$ cat config.mk
export PLATFORM = asap7
export DESIGN_NAME = sync_fifo_ctrl
export DESIGN_NICKNAME = d
export VERILOG_FILES = /design/src/rtl/sync_fifo_ctrl.sv
export SDC_FILE = /design/constraint.sdc
export NUM_CORES = 1
export LEC_CHECK = 0
export ABC_CLOCK_PERIOD_IN_PS = 380
export BUFFER_PORTS_ARGS = -buffer_cell BUFx2_ASAP7_75t_R
export CORE_UTILIZATION = 50
export CORNER = BC
export DETAILED_ROUTE_END_ITERATION = 6
export PLACE_DENSITY = 0.7
export RECOVER_POWER = 50
export SLEW_MARGIN = 20
export SYNTH_ARGS = -nofsm -noshare
export SYNTH_HDL_FRONTEND = slang
export SYNTH_SLANG_ARGS = --single-unit
$ cat constraint.sdc
# times in ps, capacitances in fF
create_clock -name clk -period 380 [get_ports clk]
set_input_delay 76 -clock clk [delete_from_list [all_inputs] [get_ports clk]]
set_output_delay 76 -clock clk [all_outputs]
set_load 1 [all_outputs]
$ cat src/rtl/sync_fifo_ctrl.sv
// ---------------------------------------------------------------------------
// sync_fifo_ctrl
// Single-clock FIFO with occupancy count, programmable almost-full /
// almost-empty thresholds, sticky overflow/underflow flags and a synchronous
// flush. FWFT selects registered-read (0) or first-word-fall-through (1).
//
// Ports:
//   clk           single clock, all state on rising edge
//   rst           asynchronous active-high reset
//   clear         synchronous flush, wins over same-cycle reads/writes
//   write_data    word to push
//   signal_write  push request
//   signal_read   pop request
//   read_data     output word (registered for FWFT=0, head word for FWFT=1)
//   full, empty, almost_full, almost_empty   decoded from registered level
//   level         current occupancy 0..DEPTH
//   overflow      sticky: a write was rejected
//   underflow     sticky: a read was rejected
// ---------------------------------------------------------------------------
module sync_fifo_ctrl #(
    parameter int WORDSIZE = 8,
    parameter int ADDRSIZE = 3,
    parameter int FWFT     = 0,
    parameter int AF_LEVEL = 2**ADDRSIZE - 1,
    parameter int AE_LEVEL = 1
) (
    input  logic                clk,
    input  logic                rst,
    input  logic                clear,
    input  logic [WORDSIZE-1:0] write_data,
    input  logic                signal_write,
    input  logic                signal_read,
    output logic [WORDSIZE-1:0] read_data,
    output logic                full,
    output logic                empty,
    output logic                almost_full,
    output logic                almost_empty,
    output logic [ADDRSIZE:0]   level,
    output logic                overflow,
    output logic                underflow
);

    localparam int DEPTH = 2**ADDRSIZE;
    localparam logic [ADDRSIZE:0] DEPTH_L = (ADDRSIZE+1)'(DEPTH);
    localparam logic [ADDRSIZE:0] AF_L    = (ADDRSIZE+1)'(AF_LEVEL);
    localparam logic [ADDRSIZE:0] AE_L    = (ADDRSIZE+1)'(AE_LEVEL);
    localparam logic [ADDRSIZE:0] ONE_L   = (ADDRSIZE+1)'(1);
    localparam logic [ADDRSIZE:0] ZERO_L  = (ADDRSIZE+1)'(0);

    logic [WORDSIZE-1:0] mem_q [DEPTH];

    logic [ADDRSIZE:0] wptr_q, wptr_d;
    logic [ADDRSIZE:0] rptr_q, rptr_d;
    logic [ADDRSIZE:0] level_q, level_d;
    logic              full_q, full_d;
    logic              empty_q, empty_d;
    logic              afull_q, afull_d;
    logic              aempty_q, aempty_d;
    logic              ovf_q, ovf_d;
    logic              udf_q, udf_d;

    logic rd_ok_s;
    logic wr_ok_s;
    logic mem_wr_s;

    // Accept decisions; a pop frees a slot, so a full FIFO still takes a write
    // on the same edge as an accepted read.
    always_comb begin
        rd_ok_s  = signal_read & ~empty_q;
        wr_ok_s  = signal_write & (~full_q | rd_ok_s);
        mem_wr_s = wr_ok_s & ~clear;
    end

    // Next-state for pointers, level, sticky errors and decoded flags.
    always_comb begin
        wptr_d  = wptr_q;
        rptr_d  = rptr_q;
        level_d = level_q;
        ovf_d   = ovf_q;
        udf_d   = udf_q;
        if (clear) begin
            wptr_d  = ZERO_L;
            rptr_d  = ZERO_L;
            level_d = ZERO_L;
            ovf_d   = 1'b0;
            udf_d   = 1'b0;
        end else begin
            if (wr_ok_s) begin
                wptr_d = wptr_q + ONE_L;
            end else begin
                wptr_d = wptr_q;
            end
            if (rd_ok_s) begin
                rptr_d = rptr_q + ONE_L;
            end else begin
                rptr_d = rptr_q;
            end
            case ({wr_ok_s, rd_ok_s})
                2'b10:   level_d = level_q + ONE_L;
                2'b01:   level_d = level_q - ONE_L;
                default: level_d = level_q;
            endcase
            ovf_d = ovf_q | (signal_write & ~wr_ok_s);
            udf_d = udf_q | (signal_read & ~rd_ok_s);
        end
        // Flags are registered from the next level so they track level_q
        // exactly, with no path from the request inputs to the outputs.
        full_d   = (level_d == DEPTH_L);
        empty_d  = (level_d == ZERO_L);
        afull_d  = (level_d >= AF_L);
        aempty_d = (level_d <= AE_L);
    end

    // Control state registers.
    always_ff @(posedge clk or posedge rst) begin
        if (rst) begin
            wptr_q   <= ZERO_L;
            rptr_q   <= ZERO_L;
            level_q  <= ZERO_L;
            full_q   <= 1'b0;
            empty_q  <= 1'b1;
            afull_q  <= 1'b0;
            aempty_q <= 1'b1;
            ovf_q    <= 1'b0;
            udf_q    <= 1'b0;
        end else begin
            wptr_q   <= wptr_d;
            rptr_q   <= rptr_d;
            level_q  <= level_d;
            full_q   <= full_d;
            empty_q  <= empty_d;
            afull_q  <= afull_d;
            aempty_q <= aempty_d;
            ovf_q    <= ovf_d;
            udf_q    <= udf_d;
        end
    end

    // Storage array; contents deliberately survive reset and flush.
    always_ff @(posedge clk) begin
        if (mem_wr_s) begin
            mem_q[wptr_q[ADDRSIZE-1:0]] <= write_data;
        end
    end

    generate
        if (FWFT == 0) begin : g_registered_read
            logic [WORDSIZE-1:0] read_data_q;

            // Output word loads only on an accepted pop, otherwise holds.
            always_ff @(posedge clk or posedge rst) begin
                if (rst) begin
                    read_data_q <= {WORDSIZE{1'b0}};
                end else if (clear) begin
                    read_data_q <= {WORDSIZE{1'b0}};
                end else if (rd_ok_s) begin
                    read_data_q <= mem_q[rptr_q[ADDRSIZE-1:0]];
                end else begin
                    read_data_q <= read_data_q;
                end
            end

            assign read_data = read_data_q;
        end else begin : g_fwft_read
            // Head word presented directly; meaningless while empty.
            assign read_data = mem_q[rptr_q[ADDRSIZE-1:0]];
        end
    endgenerate

    assign full         = full_q;
    assign empty        = empty_q;
    assign almost_full  = afull_q;
    assign almost_empty = aempty_q;
    assign level        = level_q;
    assign overflow     = ovf_q;
    assign underflow    = udf_q;

    sync_fifo_ctrl_chk #(
        .ADDRSIZE (ADDRSIZE),
        .AF_LEVEL (AF_LEVEL),
        .AE_LEVEL (AE_LEVEL)
    ) u_chk (
        .clk     (clk),
        .rst     (rst),
        .wptr_i  (wptr_q),
        .rptr_i  (rptr_q),
        .level_i (level_q)
    );

endmodule

// ---------------------------------------------------------------------------
// sync_fifo_ctrl_chk
// Simulation checker: threshold parameter legality and agreement between the
// pointer distance and the level register.
//
// Ports:
//   clk, rst  clock and reset of the checked FIFO
//   wptr_i    write pointer
//   rptr_i    read pointer
//   level_i   level register
// ---------------------------------------------------------------------------
module sync_fifo_ctrl_chk #(
    parameter int ADDRSIZE = 3,
    parameter int AF_LEVEL = 7,
    parameter int AE_LEVEL = 1
) (
    input logic              clk,
    input logic              rst,
    input logic [ADDRSIZE:0] wptr_i,
    input logic [ADDRSIZE:0] rptr_i,
    input logic [ADDRSIZE:0] level_i
);

    localparam int DEPTH = 2**ADDRSIZE;

    logic [ADDRSIZE:0] dist_s;

    // Pointer distance, modulo the extended pointer width.
    always_comb begin
        dist_s = wptr_i - rptr_i;
    end

    // Check thresholds and pointer/level consistency every cycle out of reset.
    always @(posedge clk) begin
        if (!rst) begin
            assert ((AE_LEVEL < AF_LEVEL) && (AF_LEVEL <= DEPTH))
                else $error("sync_fifo_ctrl: illegal AE_LEVEL/AF_LEVEL");
            assert (dist_s == level_i)
                else $error("sync_fifo_ctrl: level disagrees with pointers");
        end
    end

endmodule

==> impl_metrics.env, run 1 <==
export IMPL_run_status="finished clean"
export IMPL_slew_limit_headroom=0.386
export IMPL_combinational_family_with_the_most_area_after_synthesis="simple AND/OR/NAND/NOR gates"
export IMPL_vias=3799
export IMPL_fin_crit_sh=0.728
export IMPL_hold_path_depth=1
export IMPL_numCtsBuffers=9
export IMPL_yosysWarningCount=1
export IMPL_detail_route_wirelength_m2_um=406
export IMPL_drt_total_wl_mm=1.04
export IMPL_fp_dieH_um=13.1
export IMPL_yosys_area_share_xor_xnor=0.0105
export IMPL_detailroute_wirelength_m4_um=83
export IMPL_first_global_vias=3523
export IMPL_cell_area_after_technology_mapping_um2=61.4
export IMPL_drive_gt1_frac=0.266
export IMPL_post_synth_top_area_cell="DFFHQNx1"
export IMPL_hold_viol=0
export IMPL_firstDrtPassIters=3
export IMPL_vias_per_cell=6.76
export IMPL_m3WireLength_um=526
export IMPL_synth_avg_cell_area_um2=0.139
export IMPL_asyncSetResetFlopFracSynth=0.273
export IMPL_cp_max_fo=7
export IMPL_die_width_um=13.1
export IMPL_postCtsSetupRepairBufs=0
export IMPL_grt_pass1_wl_mm=1.70
export IMPL_timing_rr_end="empty"
export IMPL_hold_end="read_data[4]"
export IMPL_critPathArrivalTime_ps=314
export IMPL_worst_hold_path_type="flop to flop"
export IMPL_clock_tree_buffer_depth=2
export IMPL_io_pins=31
export IMPL_syn_inst=440
export IMPL_grt_max_degree=43
export IMPL_yosys_top_cells_area="DFFHQNx1 30%, DFFASRHQNx1 15%, NAND2x1 11%"
export IMPL_cts_htree_levels=3
export IMPL_numClockSinks=88
export IMPL_finalHoldWorstSlack_ps=39.5
export IMPL_hp_start="read_data[4]"
export IMPL_detail_route_iter0_violations=97
export IMPL_power_per_cell_area_nw_per_um2=16800
export IMPL_worst_clock_skew_ps=3.80
export IMPL_synth_yosys_seq_area_share=0.452
export IMPL_finalMaxSlewViolations=0
export IMPL_synth_simple_gate_area_frac=0.234
export IMPL_clkLatencyLatePin_ps=50
export IMPL_critical_path_endpoint_type="flop"
export IMPL_rr_startpoint="empty"
export IMPL_core_footprint_um2=119
export IMPL_yosys_cell_types_count=33
export IMPL_core_rows=40
export IMPL_sum_of_negative_setup_slack_ps=0
export IMPL_post_cts_resized=0
export IMPL_synth_compound_gate_area_share=0.219
export IMPL_r2r_setup_slack_ps=103
export IMPL_drc=0
export IMPL_setup_worst_path_class="flop to flop"
export IMPL_static_leakage_power_nw=36.8
export IMPL_worstSetupStartpointType="flop"
export IMPL_wl_per_cell_um=1.85
export IMPL_min_period_ps=277
export IMPL_ys_seq_elements=88
export IMPL_post_layout_total_power_mw=1.10
export IMPL_root_buffer="BUFx4"
export IMPL_synthAdderAreaFrac=0.00333
export IMPL_final_net_count=491
export IMPL_r2r_worst_path_cells=9
export IMPL_max_cap_violations=0
export IMPL_fmax_mhz=3610
export IMPL_worst_ir_drop_vdd_mv=7.44
export IMPL_synth_flop_cell="DFFHQNx1"
export IMPL_area_growth_pct=6.77
export IMPL_post_dp_hpwl_um=691
export IMPL_tritoncts="built"
export IMPL_worst_ep_required_time_ps=417
export IMPL_place_port_buffers=30
export IMPL_global_route_usage_total=0.0802
export IMPL_gp_congestion=0.538
export IMPL_setup_repair_after_global_routing_missed_its_margin="no"
export IMPL_die_area_um2=171
export IMPL_antenna_diode_count=0
export IMPL_grt_ovfl_total=0
export IMPL_synth_top_area_frac=0.304
export IMPL_setup_violations_final=0
export IMPL_pin_slew_with_the_least_headroom_to_its_limit_ps=196
export IMPL_cts_clk_slew_worst_paths_ps=19
export IMPL_floorplan_initialDensity=0.516
export IMPL_antenna_left=0
export IMPL_cts_hold_fix_buffers=0
[stage by stage]
step	cells	cell area, µm²	setup WS (ps)	util
4_1_cts	562	65.7	106	0.552
2_1_floorplan	463	62.4	84.6	-
3_3_place_gp	546	63.8	79.4	0.536
5_1_grt	562	65.5	94.4	0.551
6_report	562	65.5	103	0.551
3_5_place_dp	546	63.8	73.9	0.536
[kinds of logic (layout without fill, tap and decap cells)]
group,after synthesis,in the layout
AND/OR/NAND/NOR,159,159
AO/OA/AOI/OAI,121,121
flip-flops,88,88
buffers and inverters,66,85
XOR/XNOR,4,4
adder cells (fa/ha/maj),1,1
other,1,24
[synth_stat cells, types with 5 or more instances]
master       instances
OAI22x1              8
BUFx3                7
AND2x2              22
AOI21x1              9
AO21x1              40
OA211x2             11
AOI211x1             8
BUFx6f               5
DFFHQNx1            64
OR3x1                7
DFFASRHQNx1         24
AND3x1               8
OA21x2              32
AO33x2               8
INVx1               36
NOR2x1              37
BUFx2               11
NAND2x1             75
[flip-flops by register name, indices dropped and copies added, names as in the netlist]
register / count
read_data: 8
mem_q: 64
almost_full: 1
full: 1
overflow: 1
empty: 1
level: 4
almost_empty: 1
underflow: 1
rptr_q: 3
wptr_q: 3
[worst max path at each step]
stage | endpoint | depth (start not counted) | start
2_1_floorplan | full | 11 | signal_read
3_3_place_gp | full | 10 | signal_read
3_5_place_dp | empty | 10 | signal_read
4_1_cts | empty | 9 | empty
5_1_grt | empty | 9 | empty
6_report | empty | 9 | empty
[report_power, final]
part	internal, mW	leakage [nW]	switching, mW
clock network	0.112	1.53	0.122
logic	0.181	23.9	0.155
registers	0.459	11.3	0.0742
[worst max-delay path: stages (launching register included)]
cell and delay (ps):
DFFASRHQNx1 61, AND2x2 31, AND2x2 20, INVx1 10, FAx1 39, AND3x1 19, AO221x1 21, OA211x2 31
NOR2x1 13, AND3x1 19
[layout make-up]
class	instances	area (µm²)
Multi-Input combinational cell	285	28.5
Fill cell	653	53.5
Tie cell	24	1.05
Tap cell	80	2.33
Sequential cell	88	27.8
Clock inverter	3	0.262
Clock buffer	13	1.63
Inverter	37	1.63
Timing Repair Buffer	32	2.33
[cells in the final DEF, fill, tap and decap left out, types with 22 or more instances in the layout]
master / count
AND2x2: 22
AO21x1: 40
BUFx2: 33
DFFASRHQNx1: 24
DFFHQNx1: 64
INVx1: 36
NAND2x1: 75
NOR2x1: 37
OA21x2: 32
TIEHIx1: 24
[metal layers]
layer	global-route usage	share of wire	vias to the layer above
M7	0	0	-
M5	0.0197	0.025	0
M4	0.0338	0.080	33
M3	0.165	0.50	155
M1	-	-	1513
M6	0	0	0
M2	0.173	0.39	2098
Note: power is estimated with default switching activity, not from simulation.
==> run 2, diff against run 1 <==
--- a/config.mk
+++ b/config.mk
@@ -5,7 +5,7 @@
 export SDC_FILE = /design/constraint.sdc
 export NUM_CORES = 1
 export LEC_CHECK = 0
-export ABC_CLOCK_PERIOD_IN_PS = 380
+export ABC_CLOCK_PERIOD_IN_PS = 265
 export BUFFER_PORTS_ARGS = -buffer_cell BUFx2_ASAP7_75t_R
 export CORE_UTILIZATION = 50
 export CORNER = BC
==> constraint.sdc (replaced) <==
# times in ps, capacitances in fF
create_clock -name clk -period 265 [get_ports clk]
set_input_delay 53 -clock clk [delete_from_list [all_inputs] [get_ports clk]]
set_output_delay 53 -clock clk [all_outputs]
set_load 1 [all_outputs]
==> run 2 against run 1 <==
  * Routed wire length grew 4.7%
  * Combinational power grew 49%
  * Clock skew shrank 0.27 ps
  * Die area is the same
  * Critical path type unchanged
  * Critical endpoint unchanged
  * Largest cell class unchanged
  * Highest routed layer unchanged
==> impl_metrics.env, run 2 (same netlist as run 1, synthesis figures left out) <==
export IMPL_cp_slowest_cell="DFFASRHQNx1"
export IMPL_place_area_um2=65.4
export IMPL_die_area_um2=171
export IMPL_core_rows=40
export IMPL_hold_path_depth=2
export IMPL_max_incr_delay_on_cp_ps=46
export IMPL_sum_of_negative_setup_slack_ps=0
export IMPL_drt_total_wl_mm=1.09
export IMPL_worstSetupStartpoint="empty"
export IMPL_r2r_setup_slack_ps=24
export IMPL_wl_per_cell_um=1.89
export IMPL_static_leakage_power_nw=38.5
export IMPL_post_dp_hpwl_um=745
export IMPL_p_clk_frac=0.212
export IMPL_tritoncts="built"
export IMPL_min_period_ps=241
export IMPL_hold_viol=0
export IMPL_fp_dieH_um=13.1
export IMPL_detail_route_iter0_violations=118
export IMPL_grt_pass1_wl_mm=1.79
export IMPL_vias=3900
export IMPL_rr_startpoint="empty"
export IMPL_critical_path_endpoint_type="flop"
export IMPL_max_cap_violations=0
export IMPL_clock_tree_buffer_depth=2
export IMPL_first_global_vias=3652
export IMPL_grt_ovfl_total=0
export IMPL_layout_commonest_cell="NAND2x1"
export IMPL_firstDrtPassIters=4
export IMPL_slew_limit_headroom=0.633
export IMPL_setup_worst_path_class="flop to flop"
export IMPL_die_width_um=13.1
export IMPL_drc=0
export IMPL_fill_cells=636
export IMPL_setup_violations_final=0
export IMPL_pin_slew_with_the_least_headroom_to_its_limit_ps=118
export IMPL_post_cts_resized=0
export IMPL_fmax_mhz=4160
export IMPL_worst_path_most_repeated_cell="AND3x1"
export IMPL_r2r_worst_path_cells=9
export IMPL_power_share_combinational=0.313
export IMPL_cell_internal_pwr_mw=1.10
export IMPL_drive_gt1_frac=0.289
export IMPL_postCtsSetupRepairBufs=0
export IMPL_area_growth_pct=9.27
export IMPL_detail_route_wirelength_m2_um=461
export IMPL_root_buffer="BUFx4"
export IMPL_worst_ep_required_time_ps=301
export IMPL_worstSetupStartpointType="flop"
export IMPL_setup_worst_path_end="empty"
export IMPL_worst_clock_skew_ps=3.54
export IMPL_grt_max_degree=25
export IMPL_antenna_left=0
export IMPL_place_port_buffers=30
export IMPL_critPathArrivalTime_ps=277
export IMPL_largest_register_ffs=64
export IMPL_postLayoutCellArea_um2=67.1
export IMPL_crit_family="simple AND/OR/NAND/NOR gates"
export IMPL_critical_path_cell_count=9
export IMPL_cts_hold_fix_buffers=0
export IMPL_final_net_count=507
export IMPL_switching_share=0.313
export IMPL_m3WireLength_um=523
export IMPL_antenna_diode_count=0
export IMPL_worst_ir_drop_vdd_mv=9.01
export IMPL_critical_path_cell_chain="AND2x4, AND2x2, INVx1, FAx1, AND3x1, AO221x1, OA211x2, NOR2x1, AND3x1"
export IMPL_vias_per_cell=6.75
export IMPL_netSwitchingPower_uw=501
export IMPL_layout_common_cells="75 x NAND2x1, 64 x DFFHQNx1, 40 x AO21x1, 37 x NOR2x1"
export IMPL_io_pins=31
export IMPL_setup_repair_after_global_routing_missed_its_margin="no"
export IMPL_finalMaxSlewViolations=0
export IMPL_numClockSinks=88
export IMPL_worst_hold_path_type="input port to flop"
export IMPL_cts_htree_levels=3
export IMPL_run_status="finished clean"
export IMPL_power_per_cell_area_nw_per_um2=23900
export IMPL_global_route_usage_total=0.0836
export IMPL_power_share_sequential=0.475
export IMPL_clkLatencyLatePin_ps=48
export IMPL_floorplan_initialDensity=0.516
export IMPL_core_footprint_um2=119
export IMPL_timing_rr_end="empty"
export IMPL_crit_buf_inv=1
export IMPL_detailroute_wirelength_m4_um=75
export IMPL_cts_clk_slew_worst_paths_ps=18
export IMPL_numCtsBuffers=9
export IMPL_gp_congestion=0.528
export IMPL_cp_max_fo=3
export IMPL_fin_crit_sh=0.908
==> run 2: worst min-delay path by stage <==
stage / from / slack, ps / end
3_5_place_dp: read_data[2] / 39 / read_data[2]
4_1_cts: clear / 20 / wptr_q[2]
2_1_floorplan: read_data[0] / 37 / read_data[0]
6_report: clear / 22 / wptr_q[2]
5_1_grt: clear / 19 / wptr_q[2]
3_3_place_gp: read_data[6] / 39 / read_data[6]
==> run 2: power by group through the flow <==
| stage | sequential (mW) | combinational (mW) | clock, mW |
|---|---|---|---|
| 2_1_floorplan | 0.765 | 0.443 | 0 |
| 3_3_place_gp | 0.778 | 0.501 | 0 |
| 3_5_place_dp | 0.779 | 0.505 | 0 |
| 4_1_cts | 0.762 | 0.507 | 0.341 |
| 5_1_grt | 0.768 | 0.529 | 0.357 |
| 6_report | 0.760 | 0.500 | 0.340 |
==> run 2: area by class of cell <==
type	count	area, µm²	area share
timing repair buffer	48	3.75	0.0559
tap	80	2.33	0.0348
inverter	37	1.63	0.0244
sequential	88	27.8	0.414
tie	24	1.05	0.0157
clock inverter	1	0.0875	0.00130
clock buffer	15	1.87	0.0278
multi-input combinational	285	28.6	0.426
==> run 2: layer usage <==
metal  share of wire  global-route usage  vias up
M1                 -                   -     1545
M7                 0                   0        -
M6                 0                   0        0
M5             0.027              0.0261        0
M3              0.48               0.163      166
M2              0.42               0.199     2154
M4             0.069              0.0221       35
==> run 2: metrics by stage <==
stage / setup WS (ps) / hold slack [ps] / util / instances / power, mW
global route: 15.2 / 19.3 / 0.564 / 578 / 1.65
floorplan: 2.14 / 37.5 / - / 463 / 1.21
finish: 24.5 / 21.7 / 0.564 / 578 / 1.60
CTS: 26.3 / 19.9 / 0.566 / 578 / 1.61
detailed placement: 7.71 / 39.2 / 0.549 / 562 / 1.28
global placement: 11.5 / 38.8 / 0.549 / 562 / 1.28
==> run 3, diff against run 2 <==
--- a/config.mk
+++ b/config.mk
@@ -5,6 +5,7 @@
 export SDC_FILE = /design/constraint.sdc
 export NUM_CORES = 1
 export LEC_CHECK = 0
+export ABC_AREA = 1
 export ABC_CLOCK_PERIOD_IN_PS = 265
 export BUFFER_PORTS_ARGS = -buffer_cell BUFx2_ASAP7_75t_R
 export CORE_UTILIZATION = 50
==> run 3 against run 2 <==
  * Critical path depth up 2
  * Cell area down 1.1%
  * Power down 4.6%
  * Sequential cell count unchanged
  * Critical path type unchanged
  * Clock skew up 0.20 ps
  * Register-to-register slack worse by 7 ps
==> impl_metrics.env, run 3 <==
export IMPL_fmax_mhz=4050
export IMPL_hold_viol=0
export IMPL_synth_top_area_frac=0.302
export IMPL_setup_worst_path_class="flop to flop"
export IMPL_placed_cells_incl_taps=564
export IMPL_detail_route_wirelength_m2_um=495
export IMPL_cell_area_after_technology_mapping_um2=61.8
export IMPL_cp_max_fo=6
export IMPL_timing_rr_end="full"
export IMPL_worstSetupStartpointType="flop"
export IMPL_postCtsSetupRepairBufs=0
export IMPL_worstSetupStartpoint="empty"
export IMPL_grt_ovfl_total=0
export IMPL_vias_per_cell=6.66
export IMPL_post_cts_resized=0
export IMPL_final_net_count=509
export IMPL_fin_crit_sh=0.932
export IMPL_finalMaxSlewViolations=0
export IMPL_m3WireLength_um=477
export IMPL_numClockSinks=88
export IMPL_antenna_left=0
export IMPL_core_rows=40
export IMPL_asyncSetResetFlopFracSynth=0.273
export IMPL_crit_buf_inv=2
export IMPL_synth_cells_most_frequent="64 x DFFHQNx1, 61 x AO21x1, 54 x NAND2x1"
export IMPL_firstDrtPassIters=3
export IMPL_max_incr_delay_on_cp_ps=56
export IMPL_core_footprint_um2=120
export IMPL_fin_ws_ps=17.9
export IMPL_yosys_cell_types_count=34
export IMPL_tritoncts="built"
export IMPL_clock_tree_buffer_depth=2
export IMPL_cp_slowest_cell="DFFASRHQNx1"
export IMPL_run_status="finished clean"
export IMPL_wl_per_cell_um=1.87
export IMPL_worst_ep_required_time_ps=300
export IMPL_grt_pass1_wl_mm=1.76
export IMPL_power_per_cell_area_nw_per_um2=23000
export IMPL_worst_hold_path_type="input port to async pin"
export IMPL_synth_yosys_seq_area_share=0.449
export IMPL_drt_total_wl_mm=1.08
export IMPL_die_width_um=13.1
export IMPL_root_buffer="BUFx4"
export IMPL_critical_path_cell_chain="NAND2x2, NOR2x1, INVx1, FAx1, INVx1, NOR3x1, NOR2x1, NAND2x1, OAI21x1, OAI21x1, NOR3x1"
export IMPL_global_route_usage_total=0.0789
export IMPL_rr_startpoint="empty"
export IMPL_critical_path_endpoint_type="flop"
export IMPL_r2r_worst_path_cells=11
export IMPL_drc=0
export IMPL_numCtsBuffers=9
export IMPL_postLayoutCellArea_um2=66.3
export IMPL_synth_flop_cell="DFFHQNx1"
export IMPL_finalNonFillerCells=579
export IMPL_max_cap_violations=0
export IMPL_cell_with_the_most_instances_after_synthesis="DFFHQNx1"
export IMPL_area_growth_pct=7.24
export IMPL_sum_of_negative_setup_slack_ps=0
export IMPL_worst_clock_skew_ps=3.74
export IMPL_static_leakage_power_nw=38.7
export IMPL_crit_family="simple AND/OR/NAND/NOR gates"
export IMPL_first_global_vias=3499
export IMPL_place_area_um2=64.6
export IMPL_gp_congestion=0.513
export IMPL_worst_ir_drop_vdd_mv=9.99
export IMPL_ys_seq_elements=88
export IMPL_groute_layer_m4_usage=0.0194
export IMPL_m2_usage=0.207
export IMPL_detailroute_wirelength_m4_um=80
export IMPL_floorplan_initialDensity=0.517
export IMPL_grt_busiest_layer="M2"
export IMPL_grtUsagem3=0.136
export IMPL_vias=3857
export IMPL_place_port_buffers=30
export IMPL_die_area_um2=172
export IMPL_critPathArrivalTime_ps=282
export IMPL_finalHoldWorstSlack_ps=20.3
export IMPL_io_pins=31
export IMPL_detail_route_iter0_violations=64
export IMPL_syn_inst=453
export IMPL_cts_hold_fix_buffers=0
export IMPL_setup_repair_after_global_routing_missed_its_margin="no"
export IMPL_clkLatencyLatePin_ps=48
export IMPL_layout_commonest_cell="DFFHQNx1"
export IMPL_pin_slew_with_the_least_headroom_to_its_limit_ps=99.8
export IMPL_post_dp_hpwl_um=775
export IMPL_layout_common_cells="64 x DFFHQNx1, 62 x AO21x1, 54 x NAND2x1, 45 x INVx1, 43 x OA21x2"
export IMPL_antenna_diode_count=0
export IMPL_cts_htree_levels=3
export IMPL_grt_max_degree=19
export IMPL_fp_dieH_um=13.1
export IMPL_synth_avg_cell_area_um2=0.136
export IMPL_r2r_setup_slack_ps=18
export IMPL_yosysWarningCount=1
export IMPL_yosys_top_cells_area="DFFHQNx1 30%, DFFASRHQNx1 15%, AO21x1 8.6%"
export IMPL_post_synth_top_area_cell="DFFHQNx1"
export IMPL_slew_limit_headroom=0.688
export IMPL_placement_setup_worst_slack_ps=17.8
export IMPL_setup_violations_final=0
export IMPL_drive_gt1_frac=0.253
export IMPL_cts_clk_slew_worst_paths_ps=20
export IMPL_largest_register_ffs=64
export IMPL_min_period_ps=247
## run 3: changes by cell type in the layout (fill, tap and decap cells not counted), moves of 8 or more
cell / delta
INVx1: +9
NAND2x1: -21
AO33x2: -8
AO21x1: +22
BUFx3: -8
OA21x2: +11
AND2x2: -17
OAI21x1: +32
## run 3: logic make-up after synthesis
logic type                 share of synthesized area
AOI/OAI and AO/OA                              0.266
DFF                                            0.449
other                                       0.000708
and+or+nand+nor                                0.188
adders and majority gates                    0.00330
xor gates and xnor gates                     0.00259
buffers and inverters                         0.0908
## run 3: per-stage QoR
step           power, mW  utilization
2_1_floorplan       1.14            -
3_3_place_gp        1.20        0.540
3_5_place_dp        1.21        0.540
4_1_cts             1.53        0.556
5_1_grt             1.58        0.555
6_report            1.53        0.555
## run 3: area by class of cell
cell class | count | area (µm²)
clock inverter | 2 | 0.160
tie | 24 | 1.05
multi-input combinational | 287 | 28.3
timing repair buffer | 39 | 2.90
fill | 638 | 53.3
inverter | 46 | 2.03
sequential | 88 | 27.8
clock buffer | 13 | 1.74
tap | 80 | 2.33
## run 3: worst max path at each step
stage | endpoint | slack, ps | cells past startpoint
final | full | 18 | 11
after global routing | empty | 9 | 11
after CTS | full | 25 | 11
after detailed placement | almost_empty | 18 | 12
after global placement | almost_full | 23 | 12
after floorplan | empty | 43 | 11
## run 3: layer usage
metal	part of all wire	vias to the layer above
M6	0	0
M3	0.44	158
M7	0	-
M5	0.025	0
M1	-	1537
M2	0.46	2136
M4	0.074	26
## run 3: power breakdown
part	total, mW	switching (mW)	internal (mW)
Clock	0.341	0.171	0.170
Combinational	0.450	0.220	0.230
Sequential	0.737	0.0873	0.649
